**config.mk**
```make
export PLATFORM = ihp-sg13g2
export DESIGN_NAME = nexi_bus_arbiter
export DESIGN_NICKNAME = d
export VERILOG_FILES = /design/src/rtl/nexi_bus_pkg.sv /design/src/rtl/nexi_bus_timeout.sv /design/src/rtl/nexi_bus_arbiter.sv
export SDC_FILE = /design/constraint.sdc
export NUM_CORES = 1
export LEC_CHECK = 0
export BUFFER_PORTS_ARGS = -buffer_cell sg13g2_buf_2
export CAP_MARGIN = 20
export CORE_UTILIZATION = 32
export DETAILED_ROUTE_END_ITERATION = 8
export PLACE_DENSITY = 0.89
export SYNTH_ARGS = -nofsm -noshare
export SYNTH_HDL_FRONTEND = slang
export SYNTH_SLANG_ARGS = --single-unit
```
**constraint.sdc**
```tcl
create_clock -name clk_i -period 1.1 [get_ports clk_i]
set_input_delay 0.055 -clock clk_i [delete_from_list [all_inputs] [get_ports clk_i]]
set_output_delay 0.055 -clock clk_i [all_outputs]
set_load 0.02 [all_outputs]
```
**src/rtl/nexi_bus_pkg.sv**
```systemverilog
// nexi_bus_pkg
// Shared definitions for the two-cache shared-bus arbiter.
//   state_t   : arbiter FSM states. The encodings are chosen to equal the
//               one-hot grant value of each state, so the grant output is
//               the state register itself.
//   GRANT_*   : grant_o encodings (none / cache 0 / cache 1).
//   grant_of  : maps a state onto its grant_o value.
package nexi_bus_pkg;

   typedef enum logic [1:0] {
      IDLE = 2'b00,
      OWN0 = 2'b01,
      OWN1 = 2'b10
   } state_t;

   localparam logic [1:0] GRANT_NONE = 2'b00;
   localparam logic [1:0] GRANT_M0   = 2'b01;
   localparam logic [1:0] GRANT_M1   = 2'b10;

   function automatic logic [1:0] grant_of(input state_t s);
      logic [1:0] g;
      g = GRANT_NONE;
      case (s)
         OWN0:    g = GRANT_M0;
         OWN1:    g = GRANT_M1;
         default: g = GRANT_NONE;
      endcase
      return g;
   endfunction

endpackage

```
**src/rtl/nexi_bus_timeout.sv**
```systemverilog
// nexi_bus_timeout
// Counts strobe cycles that have not yet been terminated and flags when the
// count reaches TIMEOUT. TIMEOUT = 0 disables the flag entirely.
// Ports:
//   clk_i    : clock, rising edge
//   reset_i  : synchronous active-high reset
//   count_en : one more unterminated strobe cycle this clock
//   clear    : restart counting from zero (dominates count_en)
//   expired  : counter currently equals TIMEOUT
module nexi_bus_timeout
   import nexi_bus_pkg::*;
#(
   parameter int TIMEOUT = 255
) (
   input  logic clk_i,
   input  logic reset_i,
   input  logic count_en,
   input  logic clear,
   output logic expired
);

   // A zero-width counter is not legal, so the disabled case keeps one bit.
   localparam int CW = (TIMEOUT > 0) ? $clog2(TIMEOUT + 1) : 1;
   localparam logic [CW-1:0] LIMIT = CW'(TIMEOUT);

   logic [CW-1:0] count;

   // The counter saturates at LIMIT so it can never wrap back to zero and
   // hide an expiry if the owner forgets to clear it.
   always_ff @(posedge clk_i) begin
      if (reset_i) begin
         count <= '0;
      end else if (clear) begin
         count <= '0;
      end else if (count_en && (count != LIMIT)) begin
         count <= count + CW'(1);
      end
   end

   assign expired = (TIMEOUT != 0) && (count == LIMIT);

endmodule

```
**src/rtl/nexi_bus_arbiter.sv**
```systemverilog
// nexi_bus_arbiter
// Two-master Wishbone arbiter in front of one shared bus. Whichever cache owns
// the bus is wired straight through in both directions; the other cache sees
// all zeros and its request simply waits. Ties from IDLE alternate between the
// caches, and a strobe left unterminated for TIMEOUT cycles is given a
// synthetic error.
// Ports:
//   clk_i, reset_i                 : clock, synchronous active-high reset
//   m{0,1}_addr_i/_data_i          : cache address / write data
//   m{0,1}_cyc_i/_stb_i/_sel_i/_we_i : cache Wishbone control
//   m{0,1}_data_o                  : read data to cache
//   m{0,1}_ack_o/_err_o/_rty_o     : terminations to cache
//   bus_addr_o/bus_data_o          : shared-bus address / write data
//   bus_cyc_o/_stb_o/_sel_o/_we_o  : shared-bus control
//   bus_data_i                     : shared-bus read data
//   bus_ack_i/_err_i/_rty_i        : shared-bus terminations
//   grant_o                        : one-hot owner (01 cache 0, 10 cache 1)
//   timeout_o                      : one-cycle pulse on a synthetic error
module nexi_bus_arbiter
   import nexi_bus_pkg::*;
#(
   parameter int ADDR_WIDTH = 32,
   parameter int DATA_WIDTH = 32,
   parameter int TIMEOUT    = 255
) (
   input  logic                  clk_i,
   input  logic                  reset_i,
   input  logic [ADDR_WIDTH-1:0] m0_addr_i,
   input  logic [DATA_WIDTH-1:0] m0_data_i,
   input  logic                  m0_cyc_i,
   input  logic                  m0_stb_i,
   input  logic                  m0_sel_i,
   input  logic                  m0_we_i,
   output logic [DATA_WIDTH-1:0] m0_data_o,
   output logic                  m0_ack_o,
   output logic                  m0_err_o,
   output logic                  m0_rty_o,
   input  logic [ADDR_WIDTH-1:0] m1_addr_i,
   input  logic [DATA_WIDTH-1:0] m1_data_i,
   input  logic                  m1_cyc_i,
   input  logic                  m1_stb_i,
   input  logic                  m1_sel_i,
   input  logic                  m1_we_i,
   output logic [DATA_WIDTH-1:0] m1_data_o,
   output logic                  m1_ack_o,
   output logic                  m1_err_o,
   output logic                  m1_rty_o,
   output logic [ADDR_WIDTH-1:0] bus_addr_o,
   output logic [DATA_WIDTH-1:0] bus_data_o,
   output logic                  bus_cyc_o,
   output logic                  bus_stb_o,
   output logic                  bus_sel_o,
   output logic                  bus_we_o,
   input  logic [DATA_WIDTH-1:0] bus_data_i,
   input  logic                  bus_ack_i,
   input  logic                  bus_err_i,
   input  logic                  bus_rty_i,
   output logic [1:0]            grant_o,
   output logic                  timeout_o
);

   state_t state;
   state_t state_next;
   logic   last_r;
   logic   owner_stb;
   logic   active_stb;
   logic   bus_term;
   logic   expired;
   logic   synth_err;
   logic   count_en;
   logic   count_clear;

   // State register. last_r remembers who was served most recently so a
   // simultaneous request from IDLE goes to the other cache; it starts at 1
   // so cache 0 wins the first tie after reset.
   always_ff @(posedge clk_i) begin
      if (reset_i) begin
         state  <= IDLE;
         last_r <= 1'b1;
      end else begin
         state <= state_next;
         if ((state_next == OWN0) && (state != OWN0)) begin
            last_r <= 1'b0;
         end else if ((state_next == OWN1) && (state != OWN1)) begin
            last_r <= 1'b1;
         end
      end
   end

   // Next-state logic. Ownership is only released when the owner drops cyc,
   // which keeps multi-beat and read-modify-write cycles atomic. On release
   // the bus is handed straight to a waiting cache without an IDLE cycle.
   always_comb begin
      state_next = state;
      case (state)
         IDLE: begin
            if (m0_cyc_i && m1_cyc_i) begin
               state_next = last_r ? OWN0 : OWN1;
            end else if (m0_cyc_i) begin
               state_next = OWN0;
            end else if (m1_cyc_i) begin
               state_next = OWN1;
            end
         end
         OWN0: begin
            if (!m0_cyc_i) begin
               state_next = m1_cyc_i ? OWN1 : IDLE;
            end
         end
         OWN1: begin
            if (!m1_cyc_i) begin
               state_next = m0_cyc_i ? OWN0 : IDLE;
            end
         end
         default: state_next = IDLE;
      endcase
   end

   // Timeout bookkeeping. A real termination always beats the synthetic
   // error in the same cycle. Reset masks the strobe, which also clears the
   // counter.
   assign bus_term   = bus_ack_i | bus_err_i | bus_rty_i;
   assign owner_stb  = (state == OWN0) ? m0_stb_i :
                       (state == OWN1) ? m1_stb_i : 1'b0;
   assign active_stb = owner_stb && !reset_i;
   assign count_en   = active_stb && !bus_term;
   assign synth_err  = expired && active_stb && !bus_term;
   assign count_clear = bus_term || (state_next != state) || !active_stb || synth_err;

   nexi_bus_timeout #(
      .TIMEOUT (TIMEOUT)
   ) u_timeout (
      .clk_i    (clk_i),
      .reset_i  (reset_i),
      .count_en (count_en),
      .clear    (count_clear),
      .expired  (expired)
   );

   // Datapath steering. Everything defaults to zero so IDLE and the
   // non-owning cache see a quiet bus. During reset cyc/stb and every
   // termination are masked so an aborted cycle never completes.
   always_comb begin
      bus_addr_o = '0;
      bus_data_o = '0;
      bus_cyc_o  = 1'b0;
      bus_stb_o  = 1'b0;
      bus_sel_o  = 1'b0;
      bus_we_o   = 1'b0;
      m0_data_o  = '0;
      m0_ack_o   = 1'b0;
      m0_err_o   = 1'b0;
      m0_rty_o   = 1'b0;
      m1_data_o  = '0;
      m1_ack_o   = 1'b0;
      m1_err_o   = 1'b0;
      m1_rty_o   = 1'b0;
      case (state)
         OWN0: begin
            bus_addr_o = m0_addr_i;
            bus_data_o = m0_data_i;
            bus_cyc_o  = m0_cyc_i && !reset_i;
            bus_stb_o  = m0_stb_i && !reset_i;
            bus_sel_o  = m0_sel_i;
            bus_we_o   = m0_we_i;
            m0_data_o  = bus_data_i;
            m0_ack_o   = bus_ack_i && !reset_i;
            m0_err_o   = (bus_err_i || synth_err) && !reset_i;
            m0_rty_o   = bus_rty_i && !reset_i;
         end
         OWN1: begin
            bus_addr_o = m1_addr_i;
            bus_data_o = m1_data_i;
            bus_cyc_o  = m1_cyc_i && !reset_i;
            bus_stb_o  = m1_stb_i && !reset_i;
            bus_sel_o  = m1_sel_i;
            bus_we_o   = m1_we_i;
            m1_data_o  = bus_data_i;
            m1_ack_o   = bus_ack_i && !reset_i;
            m1_err_o   = (bus_err_i || synth_err) && !reset_i;
            m1_rty_o   = bus_rty_i && !reset_i;
         end
         default: begin
         end
      endcase
   end

   assign grant_o   = grant_of(state);
   assign timeout_o = synth_err;

endmodule

```
Word level (Yosys, flattened, before mapping)
Cells that the tools add are included.

Add/sub/neg operators: 1. Multiply operators: 0. Div/mod/pow operators: 0. Order comparisons: 0. Equal/unequal tests: 9. Shift operators: 0. Mux-type cells: 28. Bitwise gates (word level): 2. Reduce and logical (&&, ||, !) cells: 25.

Operators by type and width (count): $pmux 32 s2 (2); $mux 32 (2); $logic_and 1x1->1 (15); $mux 2 (7); $mux 1 (11); $add 8x1->8 const B (1); $eq 8x8->1 const B (1); $ne 8x8->1 const B (1); $pmux 1 s2 (4); $pmux 2 s3 (1); $eq 2x1->1 const B (2); $eq 2x2->1 const B (2); $logic_or 1x1->1 (4); $pmux 2 s2 (1); $logic_not 1->1 (3); $logic_not 2->1 (1); $ne 2x1->1 const B (1); $ne 2x2->1 (1); $ne 2x2->1 const B (1); $or 1x1->1 (2); $reduce_bool 2->1 (1); $reduce_or 2->1 (1).

Bits in registers: 11. Bits in latches: 0. Memory bits (writable): 0. Memory bits (read-only): 0. Input bits: 173. Word-level logic and storage cells: 68. Memories kept: 0.

Logic depth before layout (Yosys ltp)
Gate-level depths: netlist (run 1).

Depth after elaboration: 9. Gate-level depth with buffers: 7. Gate-level depth less buffers: 3.

By module
A second synthesis (run 1) with hierarchy kept.

Cells, all modules: 315. Area total of the unflattened synthesis: 3230.7 um^2.

Modules (own cells, without submodules): nexi_bus_arbiter (times used 1, cells each 267, area each 2434.1 um^2, seq. area each 147.0 um^2); nexi_bus_timeout (times used 1, cells each 48, area each 796.5 um^2, seq. area each 391.9 um^2).

Worst setup path after synthesis (run 1)
No wires, ideal clock.

Path type: register to output. Start point: register state[0]. End point: output timeout_o. Arrival: 0.889 ns. Path slack: 0.156 ns. Stages on the path, launching flop included: 6. Buffers on the path: 2. Path through: dfrbpq_1 -> buf_8 -> nand3b_1 -> a21o_1 -> buf_4 -> nor4_1.

Longest elaborated chain between the ends: 6. Elaborated cells between the ends (all ways): 7. Those cells by class: eq/ne (2); mux (2); reduce/logical (3).

RTL lines: start: declaration (line nexi_bus_arbiter.sv:62) `state_t state;`; start signal: assignment (line nexi_bus_arbiter.sv:81) `state <= state_next;`; $eq 2x2->1 (line nexi_bus_arbiter.sv:124) `(state == OWN1) ? m1_stb_i : 1'b0;`; $mux 1 (line nexi_bus_arbiter.sv:124); $mux 1 (*) (line nexi_bus_arbiter.sv:123) `assign owner_stb = (state == OWN0) ? m0_stb_i :`; $logic_and 1x1->1 (*) (line nexi_bus_arbiter.sv:125) `assign active_stb = owner_stb && !reset_i;`; $logic_and 1x1->1 (*) (2 in a row) (line nexi_bus_arbiter.sv:127) `assign synth_err = expired && active_stb && !bus_term;`; end: declaration (line nexi_bus_arbiter.sv:59) `output logic timeout_o`.

Mark *: on every way between the ends. The rest lies on a longest branch, timed or not.

Worst setup path in the final report (run 1)
Start point: register state[1]. End point: output bus_data_o[6].

Longest elaborated chain between the ends: 2. Elaborated cells between the ends (all ways): 3. Those cells by class: eq/ne (2); mux (1).

RTL lines: $eq 2x2->1 / $eq 2x1->1 (equally long branches) (line nexi_bus_arbiter.sv:158) `case (state)`; $pmux 32 s2 (*) (line nexi_bus_arbiter.sv:158); end: declaration (line nexi_bus_arbiter.sv:49) `output logic [DATA_WIDTH-1:0] bus_data_o,`.

Marked as above.

==> metrics, run 1 <==
status=completed; DR vias=3615; vias in the first global route=3237; Final Instance Area=between 6000 and 7000 µm²; CP Max Fanout=8; Slew @ Worst Pin=213 ps; Taps Inserted=0; Area contributors post-synth=a22oi_1, and2_1, dfrbpq_1, inv_1, buf_2; Startpoint Class=register; # fillers=454; Pleak=235 nW; Yosys warnings=1; H-tree levels=1; GRT Overall Usage=between 10% and 20%; Worst Path Arrival=1030 ps; TritonCTS clock tree=built; largest net degree at the start of global routing=9; Pins Over Slew Limit=0; Die Wd=between 100 and 150 µm; die area=18000 µm²; setup TNS=0 ps; top_reg_cell synth=dfrbpq_1; grt ovf=0; detailed-route wire length per cell=a little over 30 µm; Slew headroom=91.5%; Area Overhead vs Synth=113%; CTS root buf=buf_4; library cells used by synthesis=29; share of cells above drive strength 1=roughly 56%; Starting Density=between 30% and 40%; Tmin final=about 1100 ps; highest clock rate=924 MHz; fin util=71.9%; Yosys top cell area share=a little under a quarter; largest area contributor in the netlist=a22oi_1; First-pass DRT Iterations=5; post-place instance area=6180 µm²; HPWL after DPL=17400 µm; peak supply drop=between 0.003 and 0.004 V; Final nets=825; most common cell in the netlist=inv_1; clk_skew=1.39 ps; Clock Path Buffers=2; initial antenna violation count=0; Final Hold Vio Count=0; worst hold margin=roughly 42 ps; Critical Path Sink Type=output pin; first-pass GRT wire length=between 20000 and 30000 µm; Synth top cells by count=inv_1, and2_1, a22oi_1, buf_2, dfrbpq_1; clock buffers created by TritonCTS=3; core area=just over 9000 µm²; GP Congestion=0.632; Critical Path RT=about 1000 ps; Mapped Avg Cell Area=10.4 µm²; Yosys reg bits=11; Worst Hold Class=in -> reg; RSZ-0062 raised after global routing=yes; DIE HEIGHT=between 100 and 150 µm; Post-Syn Instances=roughly 300; max-fanout violation count=0; total design power=1.78 mW; num rows=25; 1st-iter DRT viols=378; max_cap viols=0; synthesized area=3150 µm²; Worst-Skew Late Latency=170 ps; num ports=between 300 and 400; # setup viols final=0; final WL=20300 µm; clock-pin slew on the worst setup and hold paths=40 ps; Ant. Diodes=0; Detail Route Antenna Nets=0; sequential area share after synthesis=17.1%; P per Cell Area=265 nW/µm²; DRC violations left=0; buffers added on ports=around 310; Final Cycle Share=98.4%; Sinks on Clock Net=11; Crit Path Category=reg -> out; Vias/cell=5.55
-- per-layer routing --
metal | GRT usage (%) | vias up | wire length [µm]
Metal5 | 0 | - | 0
Metal4 | 0.678 | 0 | 1550
Metal3 | 21.3 | 228 | 9060
Metal2 | 33.6 | 1686 | 9660
Metal1 | - | 1701 | -
-- final cells by class --
cell class                      instances  area [µm²]  area share (%)
Sequential cell                        11         550            8.18
Clock buffer                            3        43.5           0.648
Timing Repair Buffer                  360        3670            54.6
Clock inverter                          1        5.44          0.0810
Inverter                               72         394            5.86
Tie cell                               11        79.8            1.19
Multi-Input combinational cell        193        1980            29.4
-- metrics by stage --
step	setup slack, ps	instances
3_3_place_gp	120	642
4_1_cts	-19.4	647
6_report	17.4	651
2_1_floorplan	156	312
3_5_place_dp	83.9	642
5_1_grt	-32.0	651
-- layout by cell type (no fill, tap or decap), types with 4 or more instances in the layout --
cell / count
nand3_1: 5
tiehi: 11
and2_1: 70
nor3_1: 7
o21ai_1: 6
a221oi_1: 4
a22oi_1: 69
buf_8: 27
dfrbpq_2: 6
nand2_1: 5
buf_1: 11
buf_2: 316
buf_4: 9
inv_1: 72
dfrbpq_1: 5
-- worst max-delay path: stages, from the launching register on --
cell and delay (ps):
dfrbpq_2 200, nor2b_2 120, buf_8 90, buf_8 80, buf_2 120, a22oi_1 100, inv_1 70, buf_8 90
-- worst paths after layout --
| kind | start | to | slack, ps | cells past startpoint |
|---|---|---|---|---|
| setup / recovery | state[1]$_SDFF_PP0_ | bus_data_o[6] | 20 | 7 |
| hold / removal | reset_i | state[0]$_SDFF_PP0_ | 40 | 2 |
| hold reg to reg | u_timeout.count[6]$_SDFFE_PP0P_ | u_timeout.count[6]$_SDFFE_PP0P_ | 350 | 2 |
| setup reg to reg | state[1]$_SDFF_PP0_ | u_timeout.count[5]$_SDFFE_PP0P_ | 140 | 5 |
-- sequential cells by signal, indices dropped and copies added (netlist names) --
signal / cells
state: 2
last_r: 1
u_timeout.count: 8
-- cell families (layout without fill, tap and decap cells) --
kind of cell	Yosys count	after routing	share of synthesized area (%)
AOI/OAI and AO/OA	82	82	28.3
xor gates and xnor gates	4	4	1.84
buffers and inverters	97	436	20.5
DFF	11	11	17.1
other	1	11	0.231
and+or+nand+nor	107	107	31.9
-- report_power, final --
| group | switching [mW] | internal (mW) |
|---|---|---|
| clock network | 0.0814 | 0.103 |
| logic | 0.525 | 0.520 |
| registers | 0.00468 | 0.548 |
| total | 0.611 | 1.17 |
-- timing repair --
action / in CTS / in global routing
setup buffers: 1 / 4
hold endpoints to repair: 0 / 0
hold buffers: 0 / 0
gates resized for setup: 15 / 55
pin swaps: 1 / 9
endpoints found under the setup margin: 111 / 113
(Power assumes the default switching activity.)
==> run 2: changes to the inputs <==
Settings changed: HOLD_SLACK_MARGIN set to 0.05, RECOVER_POWER set to 50.
==> metrics, run 2 (synthesis gave the netlist of run 1 again) <==
status=completed; vias in the first global route=3245 (+0.25%); clock buffers created by TritonCTS=3 (unchanged); initial antenna violation count=0 (unchanged); Crit Path Category=reg -> out; num rows=25 (unchanged); GRT Overall Usage=13.6% (+0.057 points); Final Cycle Share=98.0% (-0.46 points); clk_skew=1.25 ps (-0.147 ps); DRC violations left=0 (unchanged); Clock Power Share=10.3% (about the same); Die Wd=134 µm (unchanged); First-pass DRT Iterations=4 (-1); num ports=314 (unchanged); DR vias=3598 (-0.47%); Sw Ratio=34.3% (+0.055 points); Clock Path Buffers=2 (unchanged); core area=9340 µm² (unchanged); DIE HEIGHT=134 µm (unchanged); Vias/cell=5.50 (-0.93%); hold depth=3 (+1); max_cap viols=0 (unchanged); peak supply drop=0.00314 V (+2.4%); RSZ-0062 raised after global routing=yes; TritonCTS clock tree=built; Sinks on Clock Net=11 (unchanged); buffers added on ports=313 (unchanged); Startpoint Class=register; max FFs per register=8 (unchanged); Largest regs=u_timeout.count x8, state x2, last_r x1; # setup viols final=0 (unchanged); 1st-iter DRT viols=347 (-8.2%); share of cells above drive strength 1=54.4% (-1.3 points); Final nets=828 (+0.36%); most frequent cells in the layout=buf_2, inv_1, and2_1, a22oi_1, buf_8; Taps Inserted=0 (unchanged); Int Pwr=1.17 mW (about the same); Starting Density=33.7% (unchanged); H-tree levels=1 (unchanged); reg-to-reg endpoint=u_timeout.count[5]$_SDFFE_PP0P_; Tmin final=1080 ps (-5.05 ps); Biggest register=u_timeout.count; commonest non-fill, non-tap cell in the layout=buf_2; first-pass GRT wire length=26400 µm (+0.38%); Worst Reg-to-Reg Cells=5 (unchanged); Logic pwr share=58.7% (about the same); total design power=1.78 mW (about the same); grt ovf=0 (unchanged); Worst Path Arrival=1020 ps (about the same); Sequential Power Share=31.0% (about the same); highest clock rate=928 MHz (+0.47%); reg2reg start=state[1]$_SDFF_PP0_; Ant. Diodes=0 (unchanged); CP Max Fanout=8 (unchanged); Worst Hold Class=in -> reg; Pins Over Slew Limit=0 (unchanged); hold_sp=m1_cyc_i; clock-pin slew on the worst setup and hold paths=40 ps (about the same); Pleak=233 nW (-0.83%); hold-critical path endpoint=state[1]$_SDFF_PP0_; HPWL after DPL=17400 µm (unchanged); Detail Route Antenna Nets=0 (unchanged); max-fanout violation count=0 (unchanged); die area=18000 µm² (unchanged); Critical Path RT=1040 ps (about the same); detailed-route wire length per cell=31.1 µm (about the same); setup TNS=0 ps (unchanged); post-place instance area=6180 µm² (unchanged); r2r setup slk=150 ps (about the same); CTS root buf=buf_4; Switching Power=0.613 mW (+0.23%); Slew headroom=91.6% (+0.10 points); Final Instance Area=6740 µm² (+0.27%); Critical Path Sink Type=output pin; final WL=20400 µm (+0.51%); Worst-Skew Late Latency=170 ps (about the same); Slew @ Worst Pin=211 ps (-2.54 ps); GP Congestion=0.632 (unchanged); Area Overhead vs Synth=114%; largest net degree at the start of global routing=9 (unchanged); Final Hold Vio Count=0 (unchanged); P per Cell Area=265 nW/µm² (-0.20%)
run 2: cell count changes in the layout (fill, tap and decap cells not counted):
| cell | before | now |
|---|---|---|
| buf_1 | 11 | 20 |
| buf_2 | 316 | 309 |
| dlygate4sd3_1 | 0 | 1 |
run 2: routing by layer:
| metal | part of all wire, % | routed length (µm) | vias up | GRT usage, % |
|---|---|---|---|---|
| Metal5 | 0.025 | 5 | - | 0 |
| Metal3 | 44 | 9050 | 200 | 21.3 |
| Metal1 | - | - | 1706 | - |
| Metal2 | 49 | 9980 | 1690 | 33.8 |
| Metal4 | 6.6 | 1340 | 2 | 0.678 |
run 2: stage by stage:
stage	utilization (%)	hold slack, ps	std cells	setup slack [ps]
floorplan	-	113	312	156
global placement	66.2	215	642	120
detailed placement	66.2	216	642	83.9
CTS	67.3	74.1	648	-19.4
global route	72.1	86.6	654	-32.0
finish	72.1	87.6	654	22.5
run 2: what timing repair did:
action                                 CTS  global route
endpoints found under the hold margin    2             0
setup buffers                            1             6
resized for setup                       15            55
hold buffers                             1             0
setup endpoints to repair              111           113
pin swaps                                1             9
run 2: how the worst max path moves through the flow:
stage / slack (ps) / end / from
floorplan: 160 / timeout_o / state[0]$_SDFF_PP0_
global placement: 120 / bus_data_o[26] / state[1]$_SDFF_PP0_
detailed placement: 80 / bus_data_o[16] / state[1]$_SDFF_PP0_
CTS: -20 / bus_addr_o[18] / state[1]$_SDFF_PP0_
global route: -30 / bus_data_o[6] / state[0]$_SDFF_PP0_
finish: 20 / bus_data_o[6] / state[1]$_SDFF_PP0_
run 2: power by group through the flow:
stage	clock, mW	sequential (mW)	combinational (mW)
3_3_place_gp	0	0.556	0.888
4_1_cts	0.191	0.551	0.927
5_1_grt	0.207	0.553	1.10
6_report	0.184	0.553	1.05
2_1_floorplan	0	0.556	0.417
3_5_place_dp	0	0.557	0.912
run 2: area by class of cell:
| cell class | instances | area (µm²) |
|---|---|---|
| clock buffer | 3 | 43.5 |
| clock inverter | 1 | 5.44 |
| fill | 457 | 2610 |
| inverter | 72 | 394 |
| multi-input combinational | 193 | 1980 |
| sequential | 11 | 550 |
| tie | 11 | 79.8 |
| timing repair buffer | 363 | 3690 |
run 2: worst max-delay path, cell delays in order (launching register included):
cell and delay (ps):
dfrbpq_2 200, nor2b_2 120, buf_8 90, buf_8 80, buf_2 120, a22oi_1 100, inv_1 70, buf_8 90
==> run 3: changes to the inputs <==
Settings changed: ABC_AREA set to 1, ABC_CLOCK_PERIOD_IN_PS set to 1100, CORE_UTILIZATION 32 to 34, CTS_CLUSTER_SIZE set to 8.
==> metrics, run 3 <==
clock buffers created by TritonCTS=3 (unchanged); Critical Path RT=1040 ps (about the same); final worst slack=-72.5 ps (-95.0 ps); GRT Overall Usage=12.6% (-0.95 points); Taps Inserted=0 (unchanged); most frequent CP cell=buf_2; first-pass GRT wire length=26000 µm (-1.6%); 1st-iter DRT viols=352 (+1.4%); max-fanout violation count=0 (unchanged); DR vias=4172 (+16%); Yosys warnings=1 (unchanged); Worst Hold Class=in -> reg; Vias/cell=5.30 (-3.6%); Slew headroom=92.2% (+0.63 points); Area contributors post-synth=o21ai_1, inv_1, nand2_1, nor2_1, dfrbpq_1; First-pass DRT Iterations=5 (+1); most common cell in the netlist=inv_1; sequential area share after synthesis=15.4% (-1.8 points); GP Congestion=0.659 (+4.3%); top_reg_cell synth=dfrbpq_1; Metal2 usage in global routing=31.3% (-2.5 points); clk_skew=0.239 ps (-1.01 ps); Die Wd=137 µm (+1.8%); CP top delay family=buffers and inverters; Metal4 WL=1930 µm (+44%); Metal2 WL=10400 µm (+4.3%); Largest regs=u_timeout.count x8, state x2, last_r x1; grt ovf=0 (unchanged); final non-filler cell total=787 (+20%); Post-Syn Instances=414 (+37%); die area=18700 µm² (+3.6%); critical path's largest stage delay=200 ps (about the same); RSZ-0062 raised after global routing=yes; # setup viols final=33 (+33); status=finished with violations; highest clock rate=853 MHz (-8.1%); Final Hold Vio Count=0 (unchanged); CTS root buf=buf_4; Final nets=961 (+16%); grt peak-use layer=Metal2; grt Metal3 use=20.2% (-1.1 points); detailed-route wire length per cell=27.9 µm (-11%); max_cap viols=0 (unchanged); Worst Path Buf+Inv=5 (unchanged); max FFs per register=8 (unchanged); Crit-path slowest cell=dfrbpq_2; Worst-Skew Late Latency=170 ps (about the same); Worst Path Arrival=1120 ps (+100 ps); Starting Density=35.3% (+1.5 points); P per Cell Area=303 nW/µm² (+14%); share of cells above drive strength 1=53.1% (-1.3 points); Clock Path Buffers=2 (unchanged); Pins Over Slew Limit=0 (unchanged); H-tree levels=1 (unchanged); TritonCTS clock tree=built; commonest non-fill, non-tap cell in the layout=buf_2; Synth top cells by count=inv_1, nand2_1, nor2_1, o21ai_1, buf_1; DIE HEIGHT=137 µm (+1.8%); Final Cycle Share=107% (+8.6 points); initial antenna violation count=0 (unchanged); library cells used by synthesis=23 (-21%); Detail Route Antenna Nets=0 (unchanged); HPWL after DPL=16900 µm (-3.2%); CP Max Fanout=7 (-1); largest net degree at the start of global routing=9 (unchanged); vias in the first global route=3572 (+10%); Slew @ Worst Pin=195 ps (-15.9 ps); Yosys reg bits=11 (unchanged); Critical Path Sink Type=output pin; final WL=21900 µm (+7.6%); Yosys top cell area share=18.1% (-5.7 points); Sinks on Clock Net=11 (unchanged); Metal3 wire length=9560 µm (+5.7%); GR Util Metal4=0.228% (-0.45 points); clock-pin slew on the worst setup and hold paths=40 ps (about the same); peak supply drop=0.00519 V (+65%); placed cell count=759 (+18%); largest area contributor in the netlist=o21ai_1; violated checks=negative setup slack; Mapped Avg Cell Area=8.48 µm² (-19%); Tmin final=1170 ps (+95.0 ps); synthesized area=3510 µm² (+11%); setup TNS=-627 ps (-627 ps); Startpoint Class=register; num rows=26 (+4.0%); num ports=314 (unchanged); core area=9950 µm² (+6.5%); Crit Path Category=reg -> out; Pleak=228 nW (-1.9%); buffers added on ports=313 (unchanged); Ant. Diodes=0 (unchanged); Biggest register=u_timeout.count; DRC violations left=0 (unchanged); Area Overhead vs Synth=120%; most frequent cells in the layout=buf_2, inv_1, o21ai_1, nor2_1, nand2_1; worst path cell trace=buf_1 > buf_2 > nand2_1 > buf_2 > buf_2 > nor3_1 > buf_2
## run 3: cell type report
type	count	area, µm²
fill	419	2220
clock buffer	3	43.5
inverter	115	633
tie	11	79.8
clock inverter	1	5.44
sequential	11	546
timing repair buffer	384	4080
multi-input combinational	262	2340
## run 3: metrics by stage
step / cell area (µm²) / hold slack [ps] / util (%) / total power [mW] / worst slack (ps)
2_1_floorplan: 3580 / 184 / - / 1.14 / -37.0
3_3_place_gp: 6650 / 271 / 66.8 / 1.76 / 82.7
3_5_place_dp: 6660 / 284 / 66.9 / 1.79 / -63.7
4_1_cts: 6950 / 107 / 69.8 / 2.05 / -11.3
5_1_grt: 7730 / 130 / 77.7 / 2.46 / -146
6_report: 7730 / 116 / 77.7 / 2.34 / -72.5
## run 3: final timing paths
check,slack [ps],cells after the start,to,from
max,-70,7,m0_ack_o,state[0]$_SDFF_PP0_
min,120,3,last_r$_SDFFE_PP1P_,reset_i
max reg2reg,40,10,u_timeout.count[3]$_SDFFE_PP0P_,state[0]$_SDFF_PP0_
min reg2reg,330,2,u_timeout.count[6]$_SDFFE_PP0P_,u_timeout.count[7]$_SDFFE_PP0P_
## run 3: routing by layer
| metal | up-vias | part of all wire (%) |
|---|---|---|
| Metal1 | 1955 | - |
| Metal2 | 1937 | 48 |
| Metal3 | 276 | 44 |
| Metal4 | 4 | 8.8 |
| Metal5 | - | 0.050 |
## run 3: where the power goes
part	switching [mW]	internal, mW	total, mW
Sequential	0.00747	0.556	0.563
Clock	0.0846	0.103	0.188
Combinational	0.842	0.746	1.59
Total	0.934	1.40	2.34
## run 3: tightest hold or removal path: stages
cell and delay [ps]:
buf_2 60, inv_1 70, o21ai_1 60
## run 3: logic make-up after synthesis
group / after synthesis / synth area share, %
DFF: 11 / 15.4
other: 1 / 0.207
AOI/OAI and AO/OA: 77 / 20.1
xor gates and xnor gates: 2 / 0.827
buffers and inverters: 140 / 23.2
and+or+nand+nor: 183 / 40.4
## run 3: what timing repair did
item,in CTS,in global routing
hold buffers,0,0
pin swaps,4,24
setup buffers,12,18
gates resized for setup,31,112
endpoints found under the setup margin,119,101
